## config.mk

```make
export PLATFORM = ihp-sg13g2
export DESIGN_NAME = arp_frame_tx
export DESIGN_NICKNAME = d
export VERILOG_FILES = /design/src/rtl/arp_frame_tx.sv
export SDC_FILE = /design/constraint.sdc
export NUM_CORES = 1
export LEC_CHECK = 0
export BUFFER_PORTS_ARGS = -buffer_cell sg13g2_buf_2
export CORE_MARGIN = 25
export CORE_UTILIZATION = 25
export CTS_CLUSTER_DIAMETER = 80
export CTS_CLUSTER_SIZE = 6
export DETAILED_ROUTE_END_ITERATION = 12
export GPL_TIMING_DRIVEN = 1
export PLACE_DENSITY = 0.51
export SLEW_MARGIN = 20
export SYNTH_ARGS = -nofsm -noshare
export SYNTH_HDL_FRONTEND = slang
export SYNTH_SLANG_ARGS = --single-unit
```

## constraint.sdc

```tcl
create_clock -name clk -period 1.3 [get_ports clk]
set_clock_uncertainty 0.05 [all_clocks]
set_input_delay 0.26 -clock clk [delete_from_list [all_inputs] [get_ports clk]]
set_output_delay 0.26 -clock clk [all_outputs]
set_load 0.02 [all_outputs]
```

## src/rtl/arp_frame_tx.sv

```systemverilog
// Transmit-side ARP framer. Takes one ARP packet as parallel fields and
// emits an Ethernet header beat plus a 28-byte big-endian ARP payload
// on an 8-bit AXI-Stream. Header and payload handshake independently.
// Optional macro ARP_TX_PAD_EN: zero-pad the payload to 46 bytes.
module arp_frame_tx #(
  parameter int DATA_WIDTH = 8,
  parameter int KEEP_WIDTH = DATA_WIDTH / 8,
  parameter int CNT_WIDTH  = 16
) (
  input  logic                  clk,
  input  logic                  rst_n,
  input  logic                  s_frame_valid,
  output logic                  s_frame_ready,
  input  logic [47:0]           s_eth_dest_mac,
  input  logic [47:0]           s_eth_src_mac,
  input  logic [15:0]           s_eth_type,
  input  logic [15:0]           s_arp_htype,
  input  logic [15:0]           s_arp_ptype,
  input  logic [7:0]            s_arp_hlen,
  input  logic [7:0]            s_arp_plen,
  input  logic [15:0]           s_arp_oper,
  input  logic [47:0]           s_arp_sha,
  input  logic [31:0]           s_arp_spa,
  input  logic [47:0]           s_arp_tha,
  input  logic [31:0]           s_arp_tpa,
  output logic                  m_eth_hdr_valid,
  input  logic                  m_eth_hdr_ready,
  output logic [47:0]           m_eth_dest_mac,
  output logic [47:0]           m_eth_src_mac,
  output logic [15:0]           m_eth_type,
  output logic [DATA_WIDTH-1:0] m_eth_payload_axis_tdata,
  output logic [KEEP_WIDTH-1:0] m_eth_payload_axis_tkeep,
  output logic                  m_eth_payload_axis_tvalid,
  input  logic                  m_eth_payload_axis_tready,
  output logic                  m_eth_payload_axis_tlast,
  output logic                  m_eth_payload_axis_tuser,
  output logic                  busy,
  output logic [CNT_WIDTH-1:0]  tx_frame_count
);

`ifdef ARP_TX_PAD_EN
  localparam int IDX_W = 6;
  localparam int LAST  = 45;
`else
  localparam int IDX_W = 5;
  localparam int LAST  = 27;
`endif
  localparam logic [IDX_W-1:0] LAST_IDX = IDX_W'(LAST);

  typedef enum logic {IDLE, SEND} state_t;

  state_t           state, state_nxt;
  logic [223:0]     pay_sr;   // byte 0 sits in the top 8 bits
  logic [IDX_W-1:0] idx;
  logic             accept, hdr_fire, pay_fire, pay_end;

  assign accept   = s_frame_valid && s_frame_ready;
  assign hdr_fire = m_eth_hdr_valid && m_eth_hdr_ready;
  assign pay_fire = m_eth_payload_axis_tvalid && m_eth_payload_axis_tready;
  assign pay_end  = pay_fire && (idx == LAST_IDX);

  // Shifting left with zero fill also yields the pad bytes when enabled.
  assign m_eth_payload_axis_tdata = pay_sr[223 -: DATA_WIDTH];
  assign m_eth_payload_axis_tkeep = {KEEP_WIDTH{m_eth_payload_axis_tvalid}};
  assign m_eth_payload_axis_tlast = m_eth_payload_axis_tvalid && (idx == LAST_IDX);
  assign m_eth_payload_axis_tuser = 1'b0;

  // State register.
  always_ff @(posedge clk or negedge rst_n) begin
    if (!rst_n) state <= IDLE;
    else        state <= state_nxt;
  end

  // Next state: leave SEND on the edge that closes the last open channel,
  // so s_frame_ready is back the cycle after the final handshake.
  always_comb begin
    state_nxt     = state;
    s_frame_ready = 1'b0;
    busy          = 1'b0;
    case (state)
      IDLE: begin
        s_frame_ready = 1'b1;
        if (s_frame_valid) state_nxt = SEND;
      end
      SEND: begin
        busy = 1'b1;
        if ((!m_eth_hdr_valid || hdr_fire) &&
            (!m_eth_payload_axis_tvalid || pay_end))
          state_nxt = IDLE;
      end
      default: state_nxt = IDLE;
    endcase
  end

  // Header channel: latch on accept, hold valid until sampled ready.
  always_ff @(posedge clk or negedge rst_n) begin
    if (!rst_n) begin
      m_eth_hdr_valid <= 1'b0;
      m_eth_dest_mac  <= '0;
      m_eth_src_mac   <= '0;
      m_eth_type      <= '0;
    end else if (accept) begin
      m_eth_hdr_valid <= 1'b1;
      m_eth_dest_mac  <= s_eth_dest_mac;
      m_eth_src_mac   <= s_eth_src_mac;
      m_eth_type      <= s_eth_type;
    end else if (hdr_fire) begin
      m_eth_hdr_valid <= 1'b0;
    end
  end

  // Payload channel: load all fields, shift one byte per handshake.
  always_ff @(posedge clk or negedge rst_n) begin
    if (!rst_n) begin
      pay_sr                    <= '0;
      idx                       <= '0;
      m_eth_payload_axis_tvalid <= 1'b0;
    end else if (accept) begin
      pay_sr <= {s_arp_htype, s_arp_ptype, s_arp_hlen, s_arp_plen, s_arp_oper,
                 s_arp_sha, s_arp_spa, s_arp_tha, s_arp_tpa};
      idx                       <= '0;
      m_eth_payload_axis_tvalid <= 1'b1;
    end else if (pay_fire) begin
      pay_sr <= {pay_sr[215:0], 8'h00};
      idx    <= idx + IDX_W'(1);
      if (idx == LAST_IDX) m_eth_payload_axis_tvalid <= 1'b0;
    end
  end

  // Completed-frame counter, bumped when the tlast byte is accepted.
  always_ff @(posedge clk or negedge rst_n) begin
    if (!rst_n)       tx_frame_count <= '0;
    else if (pay_end) tx_frame_count <= tx_frame_count + CNT_WIDTH'(1);
  end

endmodule

```

## ihp-sg13g2_excerpts/config.mk

```make
# Excerpt of ihp-sg13g2/config.mk
# The design's config.mk overrides what is set with ?=.
export DONT_USE_CELLS += \
sg13g2_lgcp_1 \
sg13g2_sighold \
sg13g2_slgcp_1 \
sg13g2_dfrbp_2
export IO_PLACER_V ?= Metal2
export IO_PLACER_H ?= Metal3
export MIN_ROUTING_LAYER    ?= Metal2
export MAX_ROUTING_LAYER    ?= Metal5
```

## ihp-sg13g2_excerpts/tech.lef

```lef
# Excerpt of ihp-sg13g2/lef/sg13g2_tech.lef
LAYER Metal1
  TYPE ROUTING ;
  DIRECTION HORIZONTAL ;
  PITCH 0.42 ;
  WIDTH 0.16 ;
END Metal1
LAYER Metal2
  TYPE ROUTING ;
  DIRECTION VERTICAL ;
  PITCH 0.48 ;
  WIDTH 0.20 ;
END Metal2
LAYER Metal3
  TYPE ROUTING ;
  DIRECTION HORIZONTAL ;
  PITCH 0.42 ;
  WIDTH 0.20 ;
END Metal3
LAYER Metal4
  TYPE ROUTING ;
  DIRECTION VERTICAL ;
  PITCH 0.48 ;
  WIDTH 0.20 ;
END Metal4
LAYER Metal5
  TYPE ROUTING ;
  DIRECTION HORIZONTAL ;
  PITCH 0.42 ;
  WIDTH 0.20 ;
END Metal5
# Excerpt of ihp-sg13g2/lef/sg13g2_stdcell.lef
SITE CoreSite
  CLASS CORE ;
  SIZE 0.48 BY 3.78 ;
END CoreSite
```

## ihp-sg13g2_excerpts/setRC.tcl

```tcl
# Excerpt of ihp-sg13g2/setRC.tcl
# Resistance in kohm and capacitance in pF, per um of wire. Final timing uses extracted values instead.
set_layer_rc -layer Metal2 -resistance 2.53519E-03 -capacitance 1.69121E-04
set_layer_rc -layer Metal3 -resistance 1.54329E-03 -capacitance 1.82832E-04
set_layer_rc -layer Metal4 -resistance 6.31424E-04 -capacitance 1.66454E-04
set_layer_rc -layer Metal5 -resistance 6.84051E-04 -capacitance 8.57431E-05
set_wire_rc -signal -resistance 2.07259E-03 -capacitance 1.73072E-04
set_wire_rc -clock -resistance 2.48603E-03 -capacitance 1.44812E-04
```

## ihp-sg13g2_excerpts/cells.lib

```liberty
/* An excerpt, not the whole library; the values are those that the flow read. Cells: for some kinds
   of gate, the type with the most instances after synthesis of the first run. It also covers part
   of the worst setup path after synthesis of the first run. Delay tables are given for some arcs of
   that path, cut to the rows and columns near its slews and loads. Everything else is left out. */
/* ihp-sg13g2/lib/sg13g2_stdcell_typ_1p20V_25C.lib */
library (sg13g2_stdcell_typ_1p20V_25C) {
  delay_model : table_lookup;
  capacitive_load_unit (1,pf);
  leakage_power_unit : "1pW";
  time_unit : "1ns";
  voltage_unit : "1V";
  input_threshold_pct_fall : 50;
  input_threshold_pct_rise : 50;
  nom_temperature : 25;
  nom_voltage : 1.2;
  output_threshold_pct_fall : 50;
  output_threshold_pct_rise : 50;
  slew_lower_threshold_pct_fall : 20;
  slew_lower_threshold_pct_rise : 20;
  slew_upper_threshold_pct_fall : 80;
  slew_upper_threshold_pct_rise : 80;
  operating_conditions (sg13g2_stdcell_typ_1p20V_25C) {
    process : 1;
    temperature : 25;
    voltage : 1.2;
  }
  lu_table_template (TIMING_DELAY_7x7ds1) {
    variable_1 : input_net_transition;
    variable_2 : total_output_net_capacitance;
  }
  cell (sg13g2_a21oi_1) {
    area : 9.072;
    cell_leakage_power : 114.477;
    pin (Y) {
      direction : "output";
      function : "!((A1*A2)+B1)";
    }
    pin (A1) {
      direction : "input";
      capacitance : 0.00301392;
    }
    pin (A2) {
      direction : "input";
      capacitance : 0.00304949;
    }
    pin (B1) {
      direction : "input";
      capacitance : 0.00287829;
    }
  }
  cell (sg13g2_and2_1) {
    area : 9.072;
    cell_leakage_power : 137.61;
    pin (X) {
      direction : "output";
      function : "(A*B)";
    }
    pin (A) {
      direction : "input";
      capacitance : 0.00254256;
    }
    pin (B) {
      direction : "input";
      capacitance : 0.00253612;
    }
  }
  cell (sg13g2_buf_2) {
    area : 9.072;
    pin (X) {
      direction : "output";
      function : "A";
      timing () {
        related_pin : "A";
        timing_sense : positive_unate;
        timing_type : combinational;
        cell_fall (TIMING_DELAY_7x7ds1) {
          index_1 ("0.0186, 0.0966, 0.174");
          index_2 ("0.001, 0.0468");
          values ( \
            "0.0610477, 0.122568", \
            "0.0973287, 0.160149", \
            "0.121182, 0.185907" \
          );
        }
      }
    }
    pin (A) {
      direction : "input";
      capacitance : 0.00261926;
    }
  }
  cell (sg13g2_dfrbpq_1) {
    area : 48.9888;
    cell_leakage_power : 510.516;
    pin (Q) {
      direction : "output";
      function : "IQ";
      timing () {
        related_pin : "CLK";
        timing_sense : non_unate;
        timing_type : rising_edge;
        cell_rise (TIMING_DELAY_7x7ds1) {
          index_1 ("0.0186, 0.0966");
          index_2 ("0.001, 0.0234, 0.039");
          values ( \
            "0.156312, 0.221556, 0.264872", \
            "0.193883, 0.259702, 0.303134" \
          );
        }
      }
    }
    pin (CLK) {
      direction : "input";
      capacitance : 0.00276968;
    }
    pin (D) {
      direction : "input";
      capacitance : 0.00141962;
    }
    pin (RESET_B) {
      direction : "input";
      capacitance : 0.00508666;
    }
    ff (IQ,IQN) {
      clear : "RESET_B'";
      clocked_on : "CLK";
      next_state : "D";
    }
  }
  cell (sg13g2_nand2_1) {
    area : 7.2576;
    cell_leakage_power : 81.2456;
    pin (Y) {
      direction : "output";
      function : "!(A*B)";
    }
    pin (A) {
      direction : "input";
      capacitance : 0.00288593;
    }
    pin (B) {
      direction : "input";
      capacitance : 0.00297812;
    }
  }
  cell (sg13g2_nand4_1) {
    area : 10.8864;
    pin (Y) {
      direction : "output";
      function : "!(A*B*C*D)";
      timing () {
        related_pin : "C";
        timing_sense : negative_unate;
        timing_type : combinational;
        cell_fall (TIMING_DELAY_7x7ds1) {
          index_1 ("0.0186, 0.0966, 0.174");
          index_2 ("0.001, 0.0234, 0.039");
          values ( \
            "0.0791897, 0.257114, 0.379621", \
            "0.10484, 0.287102, 0.410026", \
            "0.122763, 0.31317, 0.436788" \
          );
        }
      }
    }
    pin (A) {
      direction : "input";
      capacitance : 0.00287103;
    }
    pin (B) {
      direction : "input";
      capacitance : 0.00301034;
    }
    pin (C) {
      direction : "input";
      capacitance : 0.00302907;
    }
    pin (D) {
      direction : "input";
      capacitance : 0.00299934;
    }
  }
  cell (sg13g2_nor4_2) {
    area : 21.7728;
    pin (Y) {
      direction : "output";
      function : "!(A+B+C+D)";
      timing () {
        related_pin : "B";
        timing_sense : negative_unate;
        timing_type : combinational;
        cell_rise (TIMING_DELAY_7x7ds1) {
          index_1 ("0.0186, 0.0966");
          index_2 ("0.001, 0.0468");
          values ( \
            "0.106402, 0.381209", \
            "0.131772, 0.407908" \
          );
        }
      }
    }
    pin (A) {
      direction : "input";
      capacitance : 0.00575888;
    }
    pin (B) {
      direction : "input";
      capacitance : 0.00571716;
    }
    pin (C) {
      direction : "input";
      capacitance : 0.00567206;
    }
    pin (D) {
      direction : "input";
      capacitance : 0.00553397;
    }
  }
  cell (sg13g2_o21ai_1) {
    area : 9.072;
    cell_leakage_power : 126.64;
    pin (Y) {
      direction : "output";
      function : "!((A1+A2)*B1)";
    }
    pin (A1) {
      direction : "input";
      capacitance : 0.00337155;
    }
    pin (A2) {
      direction : "input";
      capacitance : 0.0033406;
    }
    pin (B1) {
      direction : "input";
      capacitance : 0.00320963;
    }
  }
}
```

After elaboration in Yosys (flattened, before gate mapping)
Cells that the tools add are included.
{"block": "classes", "n_eq_ne": 1, "reduce_logical": 14, "n_shift": 0, "order_cmp": 0, "mul": 0, "mux": 14, "div": 0, "addsub": 2, "n_bitwise": 1}
{"op": "$mux W224", "count": 2}
{"op": "$add A16 B1 Y16 const B", "count": 1}
{"op": "$mux W5", "count": 2}
{"op": "$mux W1", "count": 9}
{"op": "$logic_and A1 B1 Y1", "count": 6}
{"op": "$reduce_bool A2 Y1", "count": 3}
{"op": "$add A5 B1 Y5 const B", "count": 1}
{"op": "$eq A5 B5 Y1 const B", "count": 1}
{"op": "$logic_not A1 Y1", "count": 2}
{"op": "$logic_or A1 B1 Y1", "count": 2}
{"op": "$pmux W1 S2", "count": 1}
{"op": "$reduce_and A2 Y1", "count": 1}
{"op": "$not A1 Y1", "count": 1}
{"block": "word_totals", "memories": 0, "romBits": 0, "latch_bits": 0, "input_bits": 341, "ff_bits": 360, "output_inout_bits": 143, "word_cells": 41, "ram_bits": 0}

Depth between registers and ports, before layout
Gate-level depths: netlist of the first run.
{"block": "logic_depth", "ltp_word": 6, "depth_mapped": 7}

Least setup slack after synthesis of the first run
OpenSTA, ideal clock, no wires.
{"block": "synth_timing", "kind": "register to register", "start": "reg m_eth_payload_axis_tvalid, in the netlist m_eth_payload_axis_tkeep", "end": "reg tx_frame_count[11]", "t_arrival_ns": 1.007, "required_ns": 1.125, "period_less_slack_ns": 1.181, "setup_ns": 0.125, "path_stages_with_launch": 6, "slack_ns": 0.119, "path_cell_list": "dfrbpq_1 -> nand4_1 -> buf_2 -> nor4_2 -> nand4_1 -> xnor2_1"}
{"block": "synth_via", "elab_chain_cells": 2}
{"element": "start: declaration", "line_no": "33", "source": "output logic m_eth_payload_axis_tvalid,"}
{"element": "start signal: assignment", "line_no": "117", "source": "m_eth_payload_axis_tvalid <= 1'b0;"}
{"element": "start signal: assignment", "line_no": "122", "source": "m_eth_payload_axis_tvalid <= 1'b1;"}
{"element": "start signal: assignment", "line_no": "126", "source": "if (idx == LAST_IDX) m_eth_payload_axis_tvalid <= 1'b0;"}
{"element": "$logic_and A1 B1 Y1", "line_no": "59", "source": "assign pay_fire = m_eth_payload_axis_tvalid && m_eth_payload_axis_tready;"}
{"element": "$logic_and A1 B1 Y1", "line_no": "60", "source": "assign pay_end = pay_fire && (idx == LAST_IDX);"}
{"element": "end signal: assignment", "line_no": "133", "source": "else if (pay_end) tx_frame_count <= tx_frame_count + CNT_WIDTH'(1);"}
{"element": "end: declaration", "line_no": "38", "source": "output logic [CNT_WIDTH-1:0] tx_frame_count"}
Every way passes these cells.
A chain may end at the register's enable or synchronous reset.

Final worst setup path of the first run
{"block": "layout_timing", "start": "reg idx[3]", "end": "out m_eth_payload_axis_tlast"}
{"block": "layout_via", "elab_chain_cells": 2}
{"element": "start: declaration", "line_no": "54", "source": "logic [IDX_W-1:0] idx;"}
{"element": "start signal: assignment", "line_no": "125", "source": "idx <= idx + IDX_W'(1);"}
{"element": "$eq A5 B5 Y1", "line_no": "65", "source": "assign m_eth_payload_axis_tlast = m_eth_payload_axis_tvalid && (idx == LAST_IDX);"}
{"element": "$logic_and A1 B1 Y1", "line_no": "65"}
{"element": "end: declaration", "line_no": "35", "source": "output logic m_eth_payload_axis_tlast,"}
Every way passes these cells.

Use of the excerpt's cells after synthesis of the first run
{"lib_cell": "dfrbpq_1", "count": 360, "total_area_um2": 17636.0}
{"lib_cell": "nand2_1", "count": 226, "total_area_um2": 1640.2}
{"lib_cell": "and2_1", "count": 219, "total_area_um2": 1986.8}
{"lib_cell": "a21oi_1", "count": 217, "total_area_um2": 1968.6}
{"lib_cell": "o21ai_1", "count": 217, "total_area_um2": 1968.6}
{"lib_cell": "buf_2", "count": 27, "total_area_um2": 244.9}
{"lib_cell": "nand4_1", "count": 6, "total_area_um2": 65.3}
{"lib_cell": "nor4_2", "count": 2, "total_area_um2": 43.5}
{"lib_cell": "other types (15)", "count": 273, "total_area_um2": 3394.4}
{"lib_cell": "all cells", "count": 1547, "total_area_um2": 28948.4}

Slew, load and delay along the worst setup path after synthesis of the first run
OpenSTA, ideal clock, no wires.
{"block": "synth_launch", "kind": "register to register", "launch_clk_at_ns": 0.0000}
{"lib_cell": "dfrbpq_1", "pins": "CLK -> Q", "edge_in_out": "rise -> rise", "input_transition_ns": 0.0000, "fanout": 7, "output_load_pF": 0.0373, "cell_delay_ns": 0.2510}
{"lib_cell": "nand4_1", "pins": "C -> Y", "edge_in_out": "rise -> fall", "input_transition_ns": 0.1588, "fanout": 1, "output_load_pF": 0.0026, "cell_delay_ns": 0.1325}
{"lib_cell": "buf_2", "pins": "A -> X", "edge_in_out": "fall -> fall", "input_transition_ns": 0.0784, "fanout": 7, "output_load_pF": 0.0281, "cell_delay_ns": 0.1259}
{"lib_cell": "nor4_2", "pins": "B -> Y", "edge_in_out": "fall -> rise", "input_transition_ns": 0.0561, "fanout": 5, "output_load_pF": 0.0177, "cell_delay_ns": 0.2189}
{"lib_cell": "nand4_1", "pins": "D -> Y", "edge_in_out": "rise -> fall", "input_transition_ns": 0.2214, "fanout": 1, "output_load_pF": 0.0051, "cell_delay_ns": 0.1692}
{"lib_cell": "xnor2_1", "pins": "B -> Y", "edge_in_out": "fall -> fall", "input_transition_ns": 0.1094, "fanout": 1, "output_load_pF": 0.0014, "cell_delay_ns": 0.1092}
{"block": "synth_path_end", "t_arrival_ns": 1.0067, "required_ns": 1.1252, "slack_ns": 0.1185}

==> impl_metrics.csv, run 1 <==
group,metric,value,unit
die,tap_cells,0,
run_status,status,"finished with violations",
yosys,syn_area,0.0289,sq mm
yosys,avgSynthCellArea,18.7,sq um
worst_setup_path,rr_startpoint,"idx[3]",
global_routing,antenna_found_initial,0,
die,ioPinCount,484,
global_routing,grt_first_pass_wirelength,121000,um
clock_tree,cts_max_path_buffers,3,
global_routing,grtUsageTotal,7.02,%
global_routing,grt_pass1_vias,15600,
worst_setup_path,crit_path_top_delay_cell,"dfrbpq_2",
run_status,violations,"fanout limit",
timing,rsz0062_at_grt,"true",
worst_setup_path,critical_path_class,"register to output port",
worst_setup_path,critPathCaptureType,"output port",
timing,fin_crit,1.26,ns
die,die_x,390,um
yosys,synthFlopType,"dfrbpq_1",
power_and_ir_drop,p_per_area,1060,mW/mm^2
clock_tree,cts_tree,"done",
place,place_congestion,0.610,
worst_setup_path,start_kind,"register",
timing,worst_slew_pin_slew,0.223,ns
clock_tree,ctsRootBufferMaster,"buf_16",
clock_tree,cts-buffers-inserted,79,
clock_tree,insertion_delay,0.33,ns
timing,finalHoldViolations,0,
final_layout,layout.cells.non_filler,2474,
drt,drt_iter0_drc,649,
drt,vias,13900,
worst_setup_path,crit_fanout,3,
drt,route.detailed.drc,0,
yosys,synth_top_area_share,60.9,%
timing,fmax,0.795,GHz
clock_tree,clk_pin_slew,0.02,ns
die,core_area,0.114,sq mm
worst_setup_path,setup.worst_path.end,"m_eth_payload_axis_tlast",
die,dieHeight,390,um
global_routing,grt_max_degree,17,
place,dp_hpwl,67100,um
worst_setup_path,cp-startpoint,"idx[3]",
clock_tree,h-tree-depth,4,
yosys,ys_top_cells_by_count,"dfrbpq_1 (360), nand2_1 (226), and2_1 (219)",
place,port_buffers,482,
run,max-cap-violations,0,
timing,tns,0,ns
final_layout,n_antenna_cell,0,
hold_path,holdCritPathClass,"input pin to register",
place,place_inst,2212,
yosys,synth_top_area_cell,"dfrbpq_1",
final_layout,drive_above_1_share,30.4,%
yosys,synth.distinct_cells,23,
yosys,seq_area_frac_synth,60.9,%
drt,vias_per_cell,5.62,
yosys,synth_area_leaders,"dfrbpq_1 (61%), mux2_1 (7.0%), and2_1 (6.9%)",
power_and_ir_drop,ir_drop,14.3,mV
worst_setup_path,r2r_setup_slack,0.08,ns
timing,slew_violations,0,
final_layout,nets,2809,
final_layout,areaGrowthSynthToFinish,49.0,%
worst_setup_path,slowest_delay,0.19,ns
yosys,yosysMostFrequentCell,"dfrbpq_1",
timing,min_period_over_period,96.7,%
drt,dr.pass1.iters,4,
worst_setup_path,critPathArrivalTime,0.95,ns
power_and_ir_drop,leakagePower,4840,nW
yosys,yosysWarnings,1,
drt,ant_nets,0,
timing,drv_fanout,1,
timing,relSlewSlack,91.1,%
clock_tree,numClockSinks,360,
worst_setup_path,ff2ff_path_depth,7,
timing,setup_violations,0,
worst_setup_path,cp.required,0.99,ns
drt,drt_wl_total,83400,um
yosys,syn-instance-count,1547,
worst_setup_path,r2r-end,"tx_frame_count[11]",
yosys,synth_fp_nets,1888,
drt,wl_per_cell,33.7,um
yosys,ys_ff_latch,360,
die,initial_core_util,25.3,%
die,die_area,0.152,sq mm
worst_setup_path,crit_chain,"nand3b_1 -> buf_2 -> nor2_2 -> buf_8",
die,num_rows,89,
global_routing,overflow,0,
## worst min-delay path by stage
| stage | start | end | slack (ns) | cells past startpoint |
|---|---|---|---|---|
| 6_report | s_arp_spa[18] | pay_sr[98] | 0.05 | 3 |
| 5_1_grt | s_eth_src_mac[42] | m_eth_src_mac[42] | 0.0003 | 2 |
| 4_1_cts | s_arp_oper[13] | pay_sr[173] | 0.00003 | 3 |
| 3_5_place_dp | tx_frame_count[15] | tx_frame_count[15] | 0.22 | 1 |
| 3_3_place_gp | tx_frame_count[6] | tx_frame_count[6] | 0.24 | 1 |
| 2_1_floorplan | pay_sr[0] | pay_sr[0] | 0.23 | 2 |
## timing repair
action                                 in CTS  in global routing
hold buffers                              159                 14
gates resized for setup                     6                 11
pin swaps                                   2                  2
setup endpoints to repair                  20                  9
setup buffers                               1                  2
endpoints found under the hold margin     159                 14
## area by class of cell
class	count	area [sq um]
clock buffer	83	3720
clock inverter	4	25.4
fill	7055	71200
inverter	14	76.2
multi-input combinational	1049	10300
sequential	360	17600
tie	1	7.26
timing repair buffer	963	11400
## per-layer routing
layer   GRT usage (%)  vias to the layer above  wire [um]
Metal1              -                     7401          -
Metal5              0                        -          0
Metal3           12.5                      104      40600
Metal4         0.0519                        0        653
Metal2           15.8                     6393      42100
## stage by stage
| stage | setup WS, ns | util (%) | area, sq um | total power [W] | hold WS (ns) |
|---|---|---|---|---|---|
| after CTS | -0.0589 | 37.5 | 42800 | 0.0458 | 0.0000256 |
| after floorplan | 0.119 | - | 28900 | 0.0278 | 0.227 |
| final | 0.0427 | 37.7 | 43100 | 0.0455 | 0.0511 |
| after global routing | -0.0692 | 37.7 | 43100 | 0.0474 | 0.000301 |
| after global placement | -0.0624 | 31.9 | 36400 | 0.0321 | 0.240 |
| after detailed placement | -0.281 | 31.9 | 36500 | 0.0322 | 0.224 |
## state kept, by name, summed over array words and instances, names as in the netlist
signal / flops
idx: 5
m_eth_hdr_valid: 1
m_eth_payload_axis_tkeep: 1
m_eth_type: 16
state: 1
m_eth_src_mac: 48
tx_frame_count: 16
pay_sr: 224
m_eth_dest_mac: 48
## worst max-delay path: cells and delay by family (launching register included)
kind                   cells  cell delay [ns]
buffers and inverters      2             0.21
flip-flops                 1             0.19
AND/OR/NAND/NOR            2             0.21
## report_power, final
| part | switching, W | internal (W) | total (W) |
|---|---|---|---|
| registers | 0.00161 | 0.0217 | 0.0233 |
| clock network | 0.00396 | 0.00915 | 0.0131 |
| logic | 0.00443 | 0.00464 | 0.00908 |
## logic make-up after synthesis
kind of cell | synth area share [%]
mux | 7.02
compound gates | 13.9
buf+inv | 3.52
simple gates | 13.5
other cells | 0.0251
xor+xnor | 1.05
flops | 60.9
## cell usage in the layout, fill, tap and decap left out
cell,instances
xnor2_1,16
nor3_2,1
nor2b_1,1
a21oi_1,217
a22oi_1,9
buf_16,88
nor3_1,1
nor2_1,6
mux2_1,112
inv_1,16
nor4_2,2
nand3b_1,1
buf_4,31
buf_8,84
and2_2,1
buf_1,133
nor2_2,3
nand2_1,226
buf_2,537
dfrbpq_1,357
and2_1,218
tielo,1
and3_1,1
nand3_1,5
dfrbpq_2,3
nand4_1,6
dlygate4sd3_1,173
xor2_1,5
inv_2,2
o21ai_1,217
nand2b_1,1
Power figures use the tool's default switching activity.
==> run 2, diff against run 1 <==
- RECOVER_POWER: not set -> 50
==> run 2 against run 1 <==
Net effect:
- the run still ends with fanout limit unresolved
- via count about the same
- sequential power about the same
- fmax about the same
- global-route usage unchanged
- critical path type unchanged
- highest routed layer unchanged
==> impl_metrics.csv, run 2 (synthesized netlist as in run 1, its figures left out) <==
group,metric,value,unit
run_status,status,"finished with violations",
run_status,violations,"fanout limit",
final_layout,num-fill-cells,7110,
clock_tree,h-tree-depth,4,
worst_setup_path,r2r_setup_slack,0.08,ns
die,tap_cells,0,
final_layout,fin_area,0.0426,sq mm
drt,vias,13900,
timing,setup_violations,0,
global_routing,grt_first_pass_wirelength,121000,um
worst_setup_path,r2r-end,"tx_frame_count[11]",
timing,slew_violations,0,
global_routing,grt_pass1_vias,15600,
die,die_area,0.152,sq mm
clock_tree,insertion_delay,0.33,ns
final_layout,layout.cells.non_filler,2474,
timing,fmax,0.795,GHz
place,dp_hpwl,67100,um
worst_setup_path,cp.required,0.99,ns
clock_tree,cts-buffers-inserted,79,
timing,rsz0062_at_grt,"true",
die,die_x,390,um
global_routing,overflow,0,
power_and_ir_drop,ir_drop,12.2,mV
global_routing,grtUsageTotal,7.02,%
final_layout,mostFrequentLayoutCells,"buf_2 (529), dfrbpq_1 (357), nand2_1 (226)",
worst_setup_path,setup.worst_path.end,"m_eth_payload_axis_tlast",
hold_path,holdCritPathClass,"input pin to register",
final_layout,largest_reg_flops,224,
drt,metal4WireLength,412,um
clock_tree,cts_tree,"done",
timing,drv_fanout,1,
drt,metal2_length,42500,um
drt,route.detailed.drc,0,
worst_setup_path,rr_startpoint,"idx[3]",
worst_setup_path,crit_fanout,3,
drt,drt_iter0_drc,628,
final_layout,n_antenna_cell,0,
worst_setup_path,critical_path_class,"register to output port",
timing,worst_slew_pin_slew,0.357,ns
die,num_rows,89,
die,dieHeight,390,um
global_routing,grt_max_degree,17,
clock_tree,ctsRootBufferMaster,"buf_16",
drt,dr_wl_metal3,40700,um
die,core_area,0.114,sq mm
global_routing,antenna_found_initial,0,
place,port_buffers,482,
drt,vias_per_cell,5.62,
worst_setup_path,start_kind,"register",
die,ioPinCount,484,
place,place_congestion,0.610,
drt,ant_nets,0,
die,initial_core_util,25.3,%
clock_tree,cts_max_path_buffers,3,
worst_setup_path,cp-startpoint,"idx[3]",
power_and_ir_drop,p_per_area,1070,mW/mm^2
worst_setup_path,ff2ff_path_depth,7,
worst_setup_path,critPathArrivalTime,0.95,ns
drt,drt_wl_total,83500,um
timing,fin_crit,1.26,ns
final_layout,drive_above_1_share,28.7,%
timing,relSlewSlack,85.8,%
run,max-cap-violations,0,
final_layout,areaGrowthSynthToFinish,47.2,%
final_layout,regMostFlops,"pay_sr",
clock_tree,numClockSinks,360,
drt,wl_per_cell,33.8,um
drt,dr.pass1.iters,4,
timing,finalHoldViolations,0,
power_and_ir_drop,leakagePower,4850,nW
final_layout,layout_commonest_cell,"buf_2",
worst_setup_path,critPathCaptureType,"output port",
timing,min_period_over_period,96.7,%
final_layout,nets,2809,
place,place_inst,2212,
clock_tree,clk_pin_slew,0.02,ns
final_layout,top_regs,"pay_sr (224), m_eth_dest_mac (48), m_eth_src_mac (48)",
place,place_area,0.0365,sq mm
==> run 2: critical path, cell delays in order (launching register included) <==
cell	delay (ns)
dfrbpq_2	0.19
nand3b_1	0.15
buf_2	0.12
nor2_2	0.06
buf_8	0.09
==> run 2: layer usage <==
| metal | vias up | share of wire [%] | GRT usage [%] |
|---|---|---|---|
| Metal2 | 6411 | 51 | 15.8 |
| Metal5 | - | 0 | 0 |
| Metal4 | 0 | 0.49 | 0.0519 |
| Metal1 | 7396 | - | - |
| Metal3 | 89 | 49 | 12.5 |
==> run 2: layout make-up <==
type	count	area [sq um]	share of cell area (%)
clock buffer	83	3720	8.73
clock inverter	4	25.4	0.0596
inverter	14	76.2	0.179
multi-input combinational	1049	10300	24.2
sequential	360	17600	41.4
tie	1	7.26	0.0170
timing repair buffer	963	10800	25.4
==> run 2: power breakdown <==
part	total [W]	internal, W	switching, W
Sequential	0.0233	0.0217	0.00161
Clock	0.0131	0.00915	0.00397
Combinational	0.00900	0.00456	0.00444
Total	0.0454	0.0354	0.0100
==> run 2: timing repair <==
item | 4_1_cts | 5_1_grt
hold buffers | 159 | 14
endpoints found under the hold margin | 159 | 14
setup buffers | 1 | 2
resized for setup | 6 | 11
pin swaps | 2 | 2
setup endpoints to repair | 20 | 9
==> run 2: worst min path at each step <==
stage                            start                 end  slack [ns]  depth (start not counted)
floorplan                    pay_sr[0]           pay_sr[0]        0.23                          2
global placement     tx_frame_count[6]   tx_frame_count[6]        0.24                          1
detailed placement  tx_frame_count[15]  tx_frame_count[15]        0.22                          1
CTS                     s_arp_oper[13]         pay_sr[173]     0.00003                          3
global route         s_eth_src_mac[42]   m_eth_src_mac[42]      0.0003                          2
finish                   s_arp_spa[18]          pay_sr[98]        0.05                          3
==> run 2: per-stage QoR <==
step           hold WS (ns)  utilization, %  TNS [ns]  setup WS (ns)  power (W)
6_report             0.0507            37.3         0         0.0428     0.0454
5_1_grt            0.000301            37.3    -0.148        -0.0692     0.0473
4_1_cts           0.0000256            37.5   -0.0589        -0.0589     0.0458
3_5_place_dp          0.224            31.9     -6.66         -0.281     0.0322
3_3_place_gp          0.240            31.9     -1.76        -0.0624     0.0321
2_1_floorplan         0.227               -         0          0.119     0.0278
==> run 3, diff against run 2 <==
- MAX_ROUTING_LAYER: not set -> Metal4
==> run 3 against run 2 <==
Net effect:
- the run ends with fanout limit, setup timing unresolved
- fmax is 5.4% lower
- non-clock buffer count rose by 153
- die area unchanged
- register-to-register slack got worse by 0.07 ns
- global-route usage grew 2.7 points
- cell area up 10%
- utilization up 3.8 points
- sequential cell count unchanged
- sequential power hardly changed
- cell count rose by 6.2%
- worst setup slack got worse by 0.071 ns
- critical path type is now input pin to register
- critical endpoint is now pay_sr[111]
- largest cell class unchanged
- largest power group unchanged
- highest routed layer unchanged
==> impl_metrics.csv, run 3 (synthesized netlist as in run 1, its figures left out) <==
group,metric,value,unit
run_status,status,"finished with violations",
run_status,violations,"fanout limit, setup timing",
die,core_area,0.114,sq mm
drt,vias_per_cell,5.56,
worst_setup_path,critPathCaptureType,"register",
die,initial_core_util,25.3,%
drt,wl_per_cell,33.3,um
worst_setup_path,cp.required,1.47,ns
place,place_congestion,0.766,
global_routing,overflow,0,
clock_tree,ctsRootBufferMaster,"buf_16",
drt,route.detailed.drc,0,
final_layout,areaGrowthSynthToFinish,62.2,%
run,max-cap-violations,0,
timing,setup_violations,3,
timing,min_period_over_period,102,%
clock_tree,cts_tree,"done",
final_layout,top_regs,"pay_sr (224), m_eth_dest_mac (48), m_eth_src_mac (48)",
global_routing,grtUsageTotal,9.69,%
final_layout,nets,2962,
final_layout,drive_above_1_share,33.2,%
clock_tree,insertion_delay,0.37,ns
timing,setup_slack,-0.0284,ns
timing,fin_crit,1.33,ns
timing,relSlewSlack,85.6,%
timing,fmax,0.753,GHz
global_routing,grt_pass1_vias,15700,
place,place_area,0.0365,sq mm
place,dp_hpwl,67100,um
die,dieHeight,390,um
final_layout,fin_area,0.0470,sq mm
place,port_buffers,482,
worst_setup_path,crit_fanout,8,
clock_tree,numClockSinks,360,
die,die_area,0.152,sq mm
final_layout,layout_commonest_cell,"buf_2",
timing,rsz0062_at_grt,"true",
drt,dr.pass1.iters,5,
die,num_rows,89,
final_layout,mostFrequentLayoutCells,"buf_2 (508), dfrbpq_1 (338), dlygate4sd3_1 (279)",
clock_tree,cts-buffers-inserted,79,
clock_tree,clk_pin_slew,0.02,ns
drt,drt_wl_total,87500,um
global_routing,grt_first_pass_wirelength,121000,um
worst_setup_path,critPathArrivalTime,1.50,ns
die,die_x,390,um
timing,worst_slew_pin_slew,0.362,ns
drt,drt_iter0_drc,695,
power_and_ir_drop,leakagePower,4700,nW
final_layout,regMostFlops,"pay_sr",
drt,ant_nets,0,
die,ioPinCount,484,
global_routing,grt_max_degree,17,
clock_tree,h-tree-depth,4,
timing,drv_fanout,1,
final_layout,largest_reg_flops,224,
clock_tree,cts_max_path_buffers,3,
global_routing,antenna_found_initial,1,
final_layout,finish.utilization,41.1,%
worst_setup_path,critical_path_class,"input pin to register",
die,tap_cells,0,
timing,slew_violations,0,
worst_setup_path,start_kind,"input pin",
timing,finalHoldViolations,0,
power_and_ir_drop,p_per_area,997,mW/mm^2
power_and_ir_drop,ir_drop,19.1,mV
drt,vias,14600,
hold_path,holdCritPathClass,"input pin to register",
==> run 3: changes by cell type in the layout (fill, tap and decap cells not counted), moves of 3 or more <==
cell / before / now
a21oi_1: 217 / 147
a21oi_2: 0 / 70
dlygate4sd3_1: 173 / 279
buf_4: 24 / 21
and2_2: 1 / 19
buf_1: 175 / 171
buf_16: 87 / 117
dfrbpq_2: 3 / 22
dfrbpq_1: 357 / 338
and2_1: 218 / 200
buf_8: 58 / 103
buf_2: 529 / 508
==> run 3: per-stage QoR <==
step | setup TNS (ns) | worst slack [ns] | instances | hold WS [ns] | power [W]
2_1_floorplan | 0 | 0.119 | 1547 | 0.227 | 0.0278
3_3_place_gp | -1.76 | -0.0624 | 2208 | 0.240 | 0.0321
3_5_place_dp | -6.66 | -0.281 | 2212 | 0.224 | 0.0322
4_1_cts | -0.0589 | -0.0589 | 2458 | 0.0000256 | 0.0458
5_1_grt | -24.58 | -0.316 | 2628 | -0.00208 | 0.0488
6_report | -0.0423 | -0.0284 | 2628 | 0.0714 | 0.0468
==> run 3: report_power, final <==
group	internal [W]	switching [W]
clock	0.00916	0.00398
sequential	0.0217	0.00176
combinational	0.00548	0.00471
==> run 3: critical path, cell delays in order <==
cell,delay (ns)
dlygate4sd3_1,0.35
buf_2,0.08
nor2b_2,0.11
buf_8,0.10
buf_8,0.08
buf_16,0.08
buf_8,0.10
buf_8,0.09
buf_4,0.11
nand2_1,0.08
o21ai_1,0.05
==> run 3: path summary, 6_finish.rpt <==
check / startpoint / end / slack (ns) / cells after the start
max: s_frame_valid / pay_sr[111] / -0.03 / 11
max reg2reg: m_eth_payload_axis_tkeep / pay_sr[146] / 0.01 / 10
min reg2reg: tx_frame_count[15] / tx_frame_count[15] / 0.23 / 1
min in group asynchronous: rst_n / m_eth_src_mac[7] / 0.23 / 1
min: s_arp_spa[19] / pay_sr[99] / 0.07 / 3
max in group asynchronous: rst_n / pay_sr[78] / 0.05 / 4
==> run 3: layer usage <==
layer | up-vias | GRT usage, % | wire length [um]
Metal5 | - | - | 0
Metal4 | 0 | 0.0519 | 885
Metal3 | 127 | 12.5 | 41500
Metal2 | 6772 | 15.8 | 45100
Metal1 | 7707 | - | -
==> run 3: area by class of cell <==
cell class / count / area, sq um
multi-input combinational: 1049 / 10700
clock buffer: 83 / 3720
fill: 6754 / 67400
inverter: 14 / 78.0
timing repair buffer: 1116 / 14700
clock inverter: 4 / 25.4
sequential: 360 / 17700
antenna: 1 / 5.44
tie: 1 / 7.26
==> run 3: repair_timing <==
item,CTS,global route
endpoints found under the setup margin,20,178
hold endpoints to repair,159,121
pin swaps,2,48
setup buffers,1,49
gates resized for setup,6,298
hold buffers,159,120
cloned,0,0
